[config.mk]
export PLATFORM = ihp-sg13g2
export DESIGN_NAME = gcd_feeder
export DESIGN_NICKNAME = d
export VERILOG_FILES = /design/src/rtl/gcd_pkg.sv /design/src/rtl/gcd_fifo.sv /design/src/rtl/gcd_feeder.sv
export SDC_FILE = /design/constraint.sdc
export NUM_CORES = 1
export LEC_CHECK = 0
export BUFFER_PORTS_ARGS = -buffer_cell sg13g2_buf_2
export CORE_ASPECT_RATIO = 0.5
export CORE_UTILIZATION = 64
export CTS_BUF_LIST = sg13g2_buf_4 sg13g2_buf_8
export CTS_CLUSTER_DIAMETER = 100
export CTS_CLUSTER_SIZE = 7
export DETAILED_ROUTE_END_ITERATION = 8
export PLACE_DENSITY = 0.86
export SLEW_MARGIN = 20
export SYNTH_ARGS = -nofsm -noshare
export SYNTH_HDL_FRONTEND = slang
export SYNTH_SLANG_ARGS = --single-unit
[constraint.sdc]
create_clock -name clk -period 4.75 [get_ports clk]
set_input_delay 0.475 -clock clk [delete_from_list [all_inputs] [get_ports clk]]
set_output_delay 0.475 -clock clk [all_outputs]
set_load 0.05 [all_outputs]
[src/rtl/gcd_pkg.sv]
// Shared definitions for the gcd feeder: FSM state encoding and timing constants.
package gcd_pkg;

    localparam int GCD_WIDTH      = 32;
    localparam int GAP_CYCLES     = 2;
    localparam int TIMEOUT_CYCLES = 1024;

    typedef enum logic [2:0] {
        IDLE,
        ISSUE,
        ARM,
        WAIT,
        HOLD,
        GAP
    } gcdState_e;

endpackage

[src/rtl/gcd_fifo.sv]
// Operand-pair FIFO for the gcd feeder.
// The full flag is a register, so a push is refused whenever the FIFO is full,
// even if a pop happens in the same cycle. Pointers wrap modulo DEPTH (power of two).
module gcd_fifo #(
    parameter int DEPTH = 4,
    parameter int DW    = 64
) (
    input  logic          clk,
    input  logic          reset_n,
    input  logic          push_i,
    input  logic [DW-1:0] pushData_i,
    input  logic          pop_i,
    output logic [DW-1:0] popData_o,
    output logic          full_o,
    output logic          empty_o
);

    localparam int AW = $clog2(DEPTH);

    logic [AW-1:0] wrPtr_q, wrPtr_d;
    logic [AW-1:0] rdPtr_q, rdPtr_d;
    logic [AW:0]   count_q, count_d;
    logic          full_q, full_d;
    logic [DW-1:0] mem_q [DEPTH];
    logic          doPush;
    logic          doPop;

    // Work out which transfers actually happen and the resulting pointers, count and full flag.
    always_comb begin
        doPush  = push_i && !full_q;
        doPop   = pop_i && (count_q != '0);
        wrPtr_d = wrPtr_q;
        rdPtr_d = rdPtr_q;
        count_d = count_q;
        if (doPush) begin
            wrPtr_d = wrPtr_q + 1'b1;
        end
        if (doPop) begin
            rdPtr_d = rdPtr_q + 1'b1;
        end
        if (doPush && !doPop) begin
            count_d = count_q + 1'b1;
        end else if (!doPush && doPop) begin
            count_d = count_q - 1'b1;
        end
        full_d = (count_d == (AW+1)'(DEPTH));
    end

    // Pointer, occupancy and full-flag registers with synchronous active-low reset.
    always_ff @(posedge clk) begin
        if (!reset_n) begin
            wrPtr_q <= '0;
            rdPtr_q <= '0;
            count_q <= '0;
            full_q  <= 1'b0;
        end else begin
            wrPtr_q <= wrPtr_d;
            rdPtr_q <= rdPtr_d;
            count_q <= count_d;
            full_q  <= full_d;
        end
    end

    // Storage array; contents need no reset because the count gates every read.
    always_ff @(posedge clk) begin
        if (doPush) begin
            mem_q[wrPtr_q] <= pushData_i;
        end
    end

    assign popData_o = mem_q[rdPtr_q];
    assign full_o    = full_q;
    assign empty_o   = (count_q == '0);

endmodule

[src/rtl/gcd_feeder.sv]
// gcd_feeder: queues operand pairs and feeds them one at a time to an external gcd unit,
// returning results in acceptance order over a valid/ready stream.
// Optional macro GCD_FEEDER_TIMEOUT_EN adds a WAIT-state watchdog that ends a hung
// operation with out_result=0 and out_err=1; without it out_err is tied low.
module gcd_feeder
    import gcd_pkg::*;
#(
    parameter int DEPTH = 4,
    parameter int WIDTH = GCD_WIDTH
) (
    input  logic             clk,
    input  logic             reset_n,
    input  logic             in_valid,
    output logic             in_ready,
    input  logic [WIDTH-1:0] in_a,
    input  logic [WIDTH-1:0] in_b,
    output logic             gcd_start,
    output logic [WIDTH-1:0] gcd_a,
    output logic [WIDTH-1:0] gcd_b,
    input  logic             gcd_done,
    input  logic [WIDTH-1:0] gcd_result,
    output logic             out_valid,
    input  logic             out_ready,
    output logic [WIDTH-1:0] out_result,
    output logic             out_err
);

    localparam int GCW = $clog2(GAP_CYCLES + 1);

    gcdState_e        state_q, state_d;
    logic [WIDTH-1:0] gcdA_q, gcdA_d;
    logic [WIDTH-1:0] gcdB_q, gcdB_d;
    logic [WIDTH-1:0] result_q, result_d;
    logic [GCW-1:0]   gapCnt_q, gapCnt_d;
    logic [2*WIDTH-1:0] headData;
    logic [WIDTH-1:0] headA;
    logic [WIDTH-1:0] headB;
    logic             fifoFull;
    logic             fifoEmpty;
    logic             pop;

`ifdef GCD_FEEDER_TIMEOUT_EN
    localparam int WDW = $clog2(TIMEOUT_CYCLES);
    logic [WDW-1:0]   wdCnt_q, wdCnt_d;
    logic             err_q, err_d;
`endif

    gcd_fifo #(
        .DEPTH (DEPTH),
        .DW    (2*WIDTH)
    ) uFifo (
        .clk        (clk),
        .reset_n    (reset_n),
        .push_i     (in_valid),
        .pushData_i ({in_a, in_b}),
        .pop_i      (pop),
        .popData_o  (headData),
        .full_o     (fifoFull),
        .empty_o    (fifoEmpty)
    );

    assign headA = headData[2*WIDTH-1:WIDTH];
    assign headB = headData[WIDTH-1:0];

    // Next-state and output decode: one operation in flight, zero operands short-circuit to HOLD.
    always_comb begin
        state_d   = state_q;
        gcdA_d    = gcdA_q;
        gcdB_d    = gcdB_q;
        result_d  = result_q;
        gapCnt_d  = gapCnt_q;
        pop       = 1'b0;
        gcd_start = 1'b0;
`ifdef GCD_FEEDER_TIMEOUT_EN
        wdCnt_d   = wdCnt_q;
        err_d     = err_q;
`endif
        case (state_q)
            IDLE: begin
                if (!fifoEmpty) begin
                    pop    = 1'b1;
                    gcdA_d = headA;
                    gcdB_d = headB;
                    if ((headA == '0) || (headB == '0)) begin
                        result_d = (headA == '0) ? headB : headA;
`ifdef GCD_FEEDER_TIMEOUT_EN
                        err_d    = 1'b0;
`endif
                        state_d  = HOLD;
                    end else begin
                        state_d  = ISSUE;
                    end
                end
            end
            ISSUE: begin
                gcd_start = 1'b1;
                state_d   = ARM;
            end
            ARM: begin
`ifdef GCD_FEEDER_TIMEOUT_EN
                wdCnt_d = '0;
`endif
                state_d = WAIT;
            end
            WAIT: begin
                if (gcd_done) begin
                    result_d = gcd_result;
`ifdef GCD_FEEDER_TIMEOUT_EN
                    err_d    = 1'b0;
`endif
                    state_d  = HOLD;
                end
`ifdef GCD_FEEDER_TIMEOUT_EN
                else if (wdCnt_q == WDW'(TIMEOUT_CYCLES - 1)) begin
                    result_d = '0;
                    err_d    = 1'b1;
                    state_d  = HOLD;
                end else begin
                    wdCnt_d  = wdCnt_q + 1'b1;
                end
`endif
            end
            HOLD: begin
                if (out_ready) begin
                    gapCnt_d = '0;
                    state_d  = GAP;
                end
            end
            GAP: begin
                if (gapCnt_q == GCW'(GAP_CYCLES - 1)) begin
                    state_d  = IDLE;
                end else begin
                    gapCnt_d = gapCnt_q + 1'b1;
                end
            end
            default: begin
                state_d = IDLE;
            end
        endcase
    end

    // State, operand and result registers with synchronous active-low reset.
    always_ff @(posedge clk) begin
        if (!reset_n) begin
            state_q  <= IDLE;
            gcdA_q   <= '0;
            gcdB_q   <= '0;
            result_q <= '0;
            gapCnt_q <= '0;
`ifdef GCD_FEEDER_TIMEOUT_EN
            wdCnt_q  <= '0;
            err_q    <= 1'b0;
`endif
        end else begin
            state_q  <= state_d;
            gcdA_q   <= gcdA_d;
            gcdB_q   <= gcdB_d;
            result_q <= result_d;
            gapCnt_q <= gapCnt_d;
`ifdef GCD_FEEDER_TIMEOUT_EN
            wdCnt_q  <= wdCnt_d;
            err_q    <= err_d;
`endif
        end
    end

    assign in_ready   = !fifoFull;
    assign gcd_a      = gcdA_q;
    assign gcd_b      = gcdB_q;
    assign out_valid  = (state_q == HOLD);
    assign out_result = result_q;
`ifdef GCD_FEEDER_TIMEOUT_EN
    assign out_err    = err_q;
`else
    assign out_err    = 1'b0;
`endif

endmodule

==> results of run 1 <==
metrics by stage:
stage	area [um2]	hold slack (ns)	total power [uW]	util, %	worst slack (ns)
2_1_floorplan	33700	0.268	8100	-	3.03
3_3_place_gp	35300	0.283	8880	75.1	1.76
3_5_place_dp	35300	0.298	9000	75.1	1.64
4_1_cts	36900	0.309	10800	78.4	1.63
5_1_grt	36900	0.325	11200	78.4	1.43
6_report	36900	0.306	10800	78.4	1.54
how the worst max path moves through the flow:
stage,end,slack [ns],start
2_1_floorplan,out_result[10],3.03,flop
6_report,out_result[16],1.54,flop
3_3_place_gp,out_result[12],1.76,flop
5_1_grt,out_result[14],1.43,flop
3_5_place_dp,out_result[16],1.64,flop
4_1_cts,out_result[16],1.63,flop
routing by layer:
metal / GRT usage, % / up-vias
Metal5: 0 / -
Metal4: 0.196 / 8
Metal3: 20.1 / 440
Metal1: - / 5985
Metal2: 33.1 / 5748
layout by cell type (no fill, tap or decap), types with 32 or more instances in the layout:
| master | netlist | final |
|---|---|---|
| buf_2 | 3 | 200 |
| a21oi_1 | 132 | 132 |
| nand2_1 | 73 | 73 |
| and2_1 | 64 | 64 |
| nand4_1 | 32 | 32 |
| mux4_1 | 64 | 64 |
| mux2_1 | 289 | 289 |
| tiehi | 1 | 367 |
| o21ai_1 | 70 | 70 |
| buf_1 | 91 | 137 |
| dfrbpq_1 | 367 | 367 |
| buf_8 | 8 | 65 |
cells by family (layout without fill, tap and decap cells):
family	after synthesis	in the layout	share of synthesized area, %
AND/OR/NAND/NOR	228	228	6.81
multiplexers	353	353	24.8
flip-flops	367	367	58.0
XOR/XNOR	8	8	0.374
other	2	368	0.0468
AO/OA/AOI/OAI	209	209	6.18
buffers and inverters	119	412	3.85
registers in the layout, summed over array words and instances (netlist names), named ones only:
register / cells
gapCnt_q: 2
uFifo.full_o: 1
state_q: 3
gcd_b: 32
uFifo.wrPtr_q: 2
gcd_a: 32
uFifo.count_q: 3
out_result: 32
uFifo.rdPtr_q: 2
uFifo.mem_q: 256
cell usage after synthesis, types with 8 or more instances:
library cell  count  area share, %
inv_1             9           0.16
o21ai_1          70            2.0
buf_1            91            2.1
mux2_1          289             17
nand4_1          32            1.1
nor4_2            8           0.56
mux4_1           64            7.9
and2_1           64            1.9
buf_8             8           0.61
nor2_1           18           0.42
nor3_1           10           0.29
a21oi_1         132            3.9
nand2_1          73            1.7
dfrbpq_1        367             58
nor4_1            9           0.32
power breakdown:
part           switching (uW)  internal [uW]
clock network             786           1010
logic                    1670           1220
registers                 470           5670
total                    2930           7900
worst max-delay path, cell delays in order, from the launching register on:
cell	delay (ns)
dfrbpq_1	0.33
buf_1	0.34
buf_1	0.40
mux4_1	0.37
nor4_2	0.16
and4_1	0.32
a221oi_1	0.21
nor2_2	0.20
buf_1	0.26
buf_1	0.29
mux2_1	0.22
area by class of cell:
type / instances / area share [%]
inverters: 9 / 0.133
clock inverters: 1 / 0.0295
clock buffers: 65 / 4.16
repair buffers: 337 / 7.62
multi-input cells: 798 / 32.1
tie cells: 368 / 7.24
flip-flops and latches: 367 / 48.7
==> impl_results.md, run 1 <==
* Avg Cell Area, Syn at 24.1 um2
* Well Taps at 0
* Total gr overflow at 0
* Worst VDD drop at 0.00462 V
* DIE AREA at 66,000 um2
* Routed length on Metal2 at 35.5 mm
* Worst setup EP type: flop
* DR top layer: Metal5
* Pleak at 0.897 uW
* Seq. cell area at 18,000 um2
* Worst Max-Slew Pin Slew at 0.920 ns
* Period utilization at 67.6%
* Htree depth at 3
* CTS Buf Count at 62
* Crit path required time at 4.94 ns
* Final hold violations at 0
* IO Pins at 201
* Hold path cells at 2
* Diode count at 0
* Routed WL at 67.2 mm
* Max Slew Vio Count at 0
* DIE WIDTH at 346 um
* Worst Hold End: gcd_b[21]
* Crit Path Category: flop to flop
* RR Endpoint: out_result[16]
* Clock-pin slew on the worst setup and hold paths at 0.03 ns
* Pins over their fanout limit at 0
* FF-to-FF path depth at 10
* PD cells at 294 nW/um2
* DR iter-0 viols at 1,051
* Sequential-to-total area share from yosys stat at 58.0%
* Total of max-cap violations at 0
* Layout Skew at 0.0113 ns
* Pre-Repair DR Iteration Count at 5
* Vias in the first global route at 12,600
* Starting Density at 66.0%
* Layout area overhead at 18.9%
* Post-Syn Area at 31,000 um2
* Initial antenna violation count at 0
* Clk buf depth at 3
* Post-CTS setup buffers at 0
* Unrepaired setup endpoints after global routing: false
* Routed wl Metal4 at 2.77 mm
* Synth Warn # at 1
* Via Count at 12,200
* DR WL Metal3 at 28.8 mm
* ANT nets after route at 0
* Root Driver: buf_8
* Achievable Freq at 311 MHz
* CP Data Arrival Time at 3.40 ns
* Placed Cells at 1,879
* Placer Congestion at 0.523
* Min Tclk post-route at 3.21 ns
* Wire length per cell at 34.5 um
* Hpwl dp at 52.9 mm
* Non-filler cells in the finished layout at 1,945
* Sink Count at 367
* Hold Crit Class: flop to flop
* Remaining DRCs at 0
* Layout net count at 2,044
* Std-Cell Rows at 40
* Core area at 47,000 um2
* Register-to-register setup slack at 1.54 ns
* Crit Path Max Fanout at 8
* First-pass GRT wire length at 99.3 mm
* Post-Synthesis Cells at 1,286
* Pin count of the biggest net entering global routing at 9
* Gr usage total at 13.0%
* Unique masters post-synth at 32
* CTS tree: done
* PortBufs at 199
* Height of the die at 191 um
* Final Setup Violations at 0
* CTS Hold Bufs at 0
* Yosys reg bits at 367
* Multi-input logic area at 11,800 um2
* CTS resizes at 0
* Clock Latency Late Sink at 0.31 ns
* Worst setup SP type: flop
* Setup_tns at 0 ns
* Outcome: completed
* DR vias/cell at 6.26
* Top_reg_cell synth: dfrbpq_1
* Fill cells at 1,693
* Layout cell share with drive strength beyond 1 at 14.1%
* Slew margin rel. at 63.3%
* Hold_sp: gcd_b[21]
No activity file was read; power rests on OpenSTA's default activity.
==> run 2, diff against run 1 <==
--- a/config.mk
+++ b/config.mk
@@ -5,14 +5,15 @@
 export SDC_FILE = /design/constraint.sdc
 export NUM_CORES = 1
 export LEC_CHECK = 0
+export ABC_AREA = 1
 export BUFFER_PORTS_ARGS = -buffer_cell sg13g2_buf_2
 export CORE_ASPECT_RATIO = 0.5
-export CORE_UTILIZATION = 64
+export CORE_UTILIZATION = 54
 export CTS_BUF_LIST = sg13g2_buf_4 sg13g2_buf_8
 export CTS_CLUSTER_DIAMETER = 100
 export CTS_CLUSTER_SIZE = 7
 export DETAILED_ROUTE_END_ITERATION = 8
-export PLACE_DENSITY = 0.86
+export PLACE_DENSITY = 0.76
 export SLEW_MARGIN = 20
 export SYNTH_ARGS = -nofsm -noshare
 export SYNTH_HDL_FRONTEND = slang
==> constraint.sdc (replaced) <==
create_clock -name clk -period 2.6 [get_ports clk]
set_input_delay 0.26 -clock clk [delete_from_list [all_inputs] [get_ports clk]]
set_output_delay 0.26 -clock clk [all_outputs]
set_load 0.05 [all_outputs]
==> run 2 against run 1 <==
Net effect: via count rose by 28%; largest cell class unchanged; utilization fell by 14 points; largest power group unchanged; global-route usage fell by 2.1 points; highest routed layer unchanged; sequential power rose by 79%.
==> impl_results.md, run 2 <==
* Well Taps at 0
* Outcome: completed
* Std-Cell Rows at 46
* Routed WL at 70.3 mm
* CP Data Arrival Time at 2.60 ns
* Slew margin rel. at 76.4%
* CTS Buf Count at 62
* Post-Syn Area at 34,100 um2
* Core area at 61,800 um2
* Height of the die at 213 um
* Synth top area share at 52.7%
* Initial antenna violation count at 0
* Layout cell share with drive strength beyond 1 at 17.4%
* Min Tclk post-route at 2.41 ns
* Cell area after placement at 38,000 um2
* Post-synth top area cell: dfrbpq_1
* Htree depth at 3
* Clk buf depth at 3
* Fin area at 39,600 um2
* Hold Crit Class: input port to flop
* Max Slew Vio Count at 0
* Final Setup Violations at 0
* Largest Register: uFifo.mem_q
* Wire length per cell at 24.8 um
* Clock Latency Late Sink at 0.32 ns
* Sequential-to-total area share from yosys stat at 52.7%
* Final Power at 21,100 uW
* ANT nets after route at 0
* Starting Density at 55.2%
* Most common cell in the netlist: nand2_1
* CTS tree: done
* Via Count at 15,500
* Commonest non-fill, non-tap cell in the layout: nand2_1
* Top_reg_cell synth: dfrbpq_1
* Layout area overhead at 16.0%
* Setup_tns at 0 ns
* Clock-pin slew on the worst setup and hold paths at 0.03 ns
* Worst setup EP type: flop
* Smallest setup slack after layout at 0.194 ns
* DIE AREA at 83,100 um2
* DR vias/cell at 5.48
* Layout net count at 2,936
* Yosys reg bits at 367
* Unique masters post-synth at 32
* Gr usage total at 10.9%
* Worst VDD drop at 0.0109 V
* PD cells at 533 nW/um2
* Crit path required time at 2.80 ns
* First-pass GRT wire length at 107 mm
* Post-Synthesis Cells at 2,126
* Pre-Repair DR Iteration Count at 5
* Pin count of the biggest net entering global routing at 9
* Remaining DRCs at 0
* DIE WIDTH at 390 um
* DR iter-0 viols at 882
* Synth Warn # at 1
* Root Driver: buf_8
* Total of max-cap violations at 0
* Unrepaired setup endpoints after global routing: false
* Hpwl dp at 56.6 mm
* DP Worst Slack at 0.0841 ns
* Area contributors post-synth: dfrbpq_1 53%, nand2_1 9.9%, o21ai_1 8.2%
* Diode count at 0
* Crit Path Category: flop to flop
* IO Pins at 201
* Vias in the first global route at 15,600
* Sink Count at 367
* Pins over their fanout limit at 0
* Final hold violations at 0
* Period utilization at 92.6%
* Commonest cells post-synth: 465 x nand2_1, 367 x dfrbpq_1, 308 x o21ai_1, 204 x a21oi_1, 141 x inv_1
* Worst Max-Slew Pin Slew at 0.592 ns
* PortBufs at 199
* Achievable Freq at 416 MHz
* Avg Cell Area, Syn at 16.0 um2
* Placer Congestion at 0.479
* Crit Path Max Fanout at 8
* CTS Hold Bufs at 0
* Worst setup SP type: flop
* Layout Skew at 0.00842 ns
* Total gr overflow at 0
* Final core occ at 64.1%
* Pleak at 1.57 uW
* Max FFs per register at 256
* Most frequent cells in the layout: 465 x nand2_1, 367 x tiehi, 366 x dfrbpq_1, 308 x o21ai_1, 221 x buf_2
run 2: cell types whose count changed after synthesis, sizes merged, moves of 64 or more:
cell,delta
mux2,-289
mux4,-64
a21oi,+88
inv,+134
nand2,+492
nand3,+128
o21ai,+238
nor2,+73
run 2: timing repair:
| action | CTS | global route |
|---|---|---|
| gates resized for setup | 0 | 2 |
| endpoints found under the setup margin | 0 | 31 |
| endpoints found under the hold margin | 0 | 0 |
| setup buffers | 0 | 1 |
run 2: cells by family (layout without fill, tap and decap cells):
logic type / count (synthesis) / in the layout / synth area share [%]
buffers and inverters: 304 / 649 / 9.48
AOI/OAI and AO/OA: 531 / 531 / 14.4
and+or+nand+nor: 919 / 919 / 23.3
DFF: 367 / 367 / 52.7
xor gates and xnor gates: 3 / 3 / 0.128
other: 2 / 368 / 0.0425
run 2: power by group:
part	internal [uW]	switching, uW
registers	10200	740
logic	2350	4480
clock network	1840	1470
total	14400	6680
run 2: worst paths after layout:
kind                 startpoint            endpoint  slack (ns)  depth (start not counted)
max                        flop       out_result[6]        0.19                         18
min                     reset_n      out_result[31]        0.16                          3
max reg2reg                flop       out_result[6]        0.19                         18
min reg2reg  uFifo.mem_q[2][56]  uFifo.mem_q[2][56]        0.29                          2
run 2: stage by stage:
step                hold slack [ns]  instances
floorplan                     0.257       2492
global placement              0.277       2769
detailed placement            0.279       2770
CTS                           0.130       2836
global route                  0.123       2837
finish                        0.164       2837
run 2: layout make-up:
| cell class | instances | area [um2] |
|---|---|---|
| Inverter | 143 | 820 |
| Multi-Input combinational cell | 1453 | 12900 |
| Fill cell | 3270 | 22200 |
| Clock buffer | 65 | 1530 |
| Timing Repair Buffer | 440 | 3680 |
| Sequential cell | 367 | 18000 |
| Tie cell | 368 | 2670 |
| Clock inverter | 1 | 10.9 |
run 2: metal layers:
metal	global-route usage [%]	wire, um
Metal5	0	28
Metal4	0.0931	2320
Metal3	17.2	30400
Metal2	27.3	37500
run 2: critical path, cell delays in order, from the launching register on:
cell	delay, ns
dfrbpq_2	0.28
buf_4	0.15
buf_1	0.11
buf_1	0.15
buf_1	0.15
nand2_1	0.05
nand3_1	0.12
nand2_2	0.08
nand2_1	0.07
nor2_2	0.07
nand2_2	0.09
nor2_2	0.12
buf_2	0.16
buf_1	0.16
nand3b_1	0.18
nand2_1	0.06
nand2_1	0.09
nand3_1	0.08
nor2b_2	0.10
==> run 3, diff against run 2 <==
--- a/config.mk
+++ b/config.mk
@@ -8,12 +8,12 @@
 export ABC_AREA = 1
 export BUFFER_PORTS_ARGS = -buffer_cell sg13g2_buf_2
 export CORE_ASPECT_RATIO = 0.5
-export CORE_UTILIZATION = 54
+export CORE_UTILIZATION = 23
 export CTS_BUF_LIST = sg13g2_buf_4 sg13g2_buf_8
 export CTS_CLUSTER_DIAMETER = 100
 export CTS_CLUSTER_SIZE = 7
 export DETAILED_ROUTE_END_ITERATION = 8
-export PLACE_DENSITY = 0.76
+export PLACE_DENSITY = 0.36
 export SLEW_MARGIN = 20
 export SYNTH_ARGS = -nofsm -noshare
 export SYNTH_HDL_FRONTEND = slang
==> run 3 against run 2 <==
Net effect: wire length up 24%; critical endpoint is now out_result[2]; largest power group unchanged; clock skew up 0.0054 ns; sequential cell count unchanged; register-to-register slack better by 0.14 ns; die area up 110%; fmax up 6.1%.
==> impl_results.md, run 3 (synthesized netlist as in run 2, its figures left out) <==
* Outcome: completed
* Routed WL at 87.2 mm
* Total gr overflow at 0
* Metal2 usage at 15.1%
* Max Slew Vio Count at 0
* P_sw at 7000 uW
* Vias in the first global route at 16,300
* Std-Cell Rows at 71
* Layout Skew at 0.0138 ns
* PD cells at 539 nW/um2
* Pins over their fanout limit at 0
* Remaining DRCs at 0
* Worst Hold End: gapCnt_q[1]
* Grt Metal4 use at 0%
* Hold path cells at 3
* Pleak at 6.76 uW
* CTS tree: done
* Well Taps at 0
* Internal at 14,400 uW
* Layout cell share with drive strength beyond 1 at 17.8%
* Largest Register: uFifo.mem_q
* Height of the die at 307 um
* Hold_sp: out_ready
* Final Power at 21,400 uW
* FF-to-FF path depth at 17
* Register-to-register setup slack at 0.33 ns
* Logic pwr share at 32.8%
* Grt peak-use layer: Metal2
* Final hold violations at 0
* Sequential power share at 51.2%
* PortBufs at 199
* First-pass GRT wire length at 126 mm
* Layout area overhead at 16.6%
* Total of max-cap violations at 0
* Crit path required time at 2.83 ns
* Root Driver: buf_8
* Worst setup SP type: flop
* Setup_tns at 0 ns
* Wire length per cell at 30.6 um
* DIE AREA at 178,000 um2
* Min Tclk post-route at 2.27 ns
* Clock power frac at 16.0%
* IO Pins at 201
* Clock Latency Late Sink at 0.34 ns
* Htree depth at 3
* Core area at 146,000 um2
* Max FFs per register at 256
* Final Setup Violations at 0
* Most frequent cells in the layout: 465 x nand2_1, 367 x tiehi, 366 x dfrbpq_1, 308 x o21ai_1, 228 x buf_2
* Achievable Freq at 441 MHz
* Clock-pin slew on the worst setup and hold paths at 0.03 ns
* Post-CTS setup buffers at 0
* Diode count at 0
* Pre-Repair DR Iteration Count at 4
* Unrepaired setup endpoints after global routing: false
* Placer Congestion at 0.444
* Gr usage total at 6.29%
* Slew margin rel. at 74.2%
* ANT nets after route at 0
* Worst setup EP type: flop
* Worst VDD drop at 0.0149 V
* Crit Path Category: flop to flop
* Worst Max-Slew Pin Slew at 0.648 ns
* CTS Hold Bufs at 0
* RR Endpoint: out_result[2]
* Switch share at 32.6%
* DR iter-0 viols at 509
* Clk buf depth at 3
* DIE WIDTH at 580 um
* Starting Density at 23.4%
* Commonest non-fill, non-tap cell in the layout: nand2_1
* Grt Metal3 use at 10.5%
* Sink Count at 367
* Pin count of the biggest net entering global routing at 9
* CP Data Arrival Time at 2.50 ns
* CTS resizes at 0
* Via Count at 15,100
* CTS Buf Count at 62
* Hold_ws at 0.155 ns
* Crit Path Max Fanout at 8
* Period utilization at 87.2%
* Hpwl dp at 70.6 mm
* Initial antenna violation count at 0
* Fill cells at 10,200
* Hold Crit Class: input port to flop
* Layout net count at 2,950
* DR vias/cell at 5.31
run 3: how the worst max path moves through the flow:
stage                     startpoint        endpoint  slack [ns]  cells after the start
after floorplan                 flop  out_result[24]        1.04                     18
final                           flop   out_result[2]        0.33                     17
after CTS                       flop  out_result[20]        0.10                     17
after detailed placement        flop  out_result[20]        0.12                     17
after global placement          flop  out_result[20]        0.09                     17
after global routing            flop  out_result[20]        0.04                     15
run 3: final cells by class:
class	instances	area [um2]	area share (%)
clock buffers	65	1530	3.85
clock inverters	1	10.9	0.0274
inverters	143	820	2.06
multi-input cells	1453	12900	32.4
flip-flops and latches	367	18000	45.2
tie cells	368	2670	6.71
repair buffers	454	3870	9.73
run 3: power by group through the flow:
stage | registers, uW | logic [uW] | clock network (uW)
6_report | 11000 | 7040 | 3420
5_1_grt | 11200 | 7930 | 3750
4_1_cts | 11000 | 7230 | 3530
3_5_place_dp | 11100 | 7210 | 0
3_3_place_gp | 11100 | 7210 | 0
2_1_floorplan | 11700 | 4700 | 0
run 3: routing by layer:
layer   up-vias  wire length (um)
Metal1     8305                 -
Metal2     6768             48100
Metal3       64             38500
Metal4        2               505
Metal5        -                13
run 3: worst max-delay path, stage by stage (launching register included):
cell and delay [ns]:
dfrbpq_2 0.26, buf_2 0.20, buf_1 0.23, buf_1 0.26, a21oi_1 0.11, o21ai_1 0.07
nand2_2 0.12, nand2_1 0.08, nor2_2 0.04, nand2_2 0.05, nor2_2 0.04, nand2_2 0.06
nand3_1 0.10, nand3_1 0.06, buf_4 0.14, buf_1 0.18, nand2b_2 0.07, nor2b_2 0.09
run 3: stage by stage:
stage                     area, um2  instances  worst slack, ns  util (%)
final                         39800       2851            0.332      27.2
after global routing          39800       2851           0.0375      27.2
after CTS                     39800       2851            0.105      27.2
after detailed placement      38200       2785            0.117      26.2
after global placement        38200       2785           0.0878      26.2
after floorplan               36800       2492             1.04         -
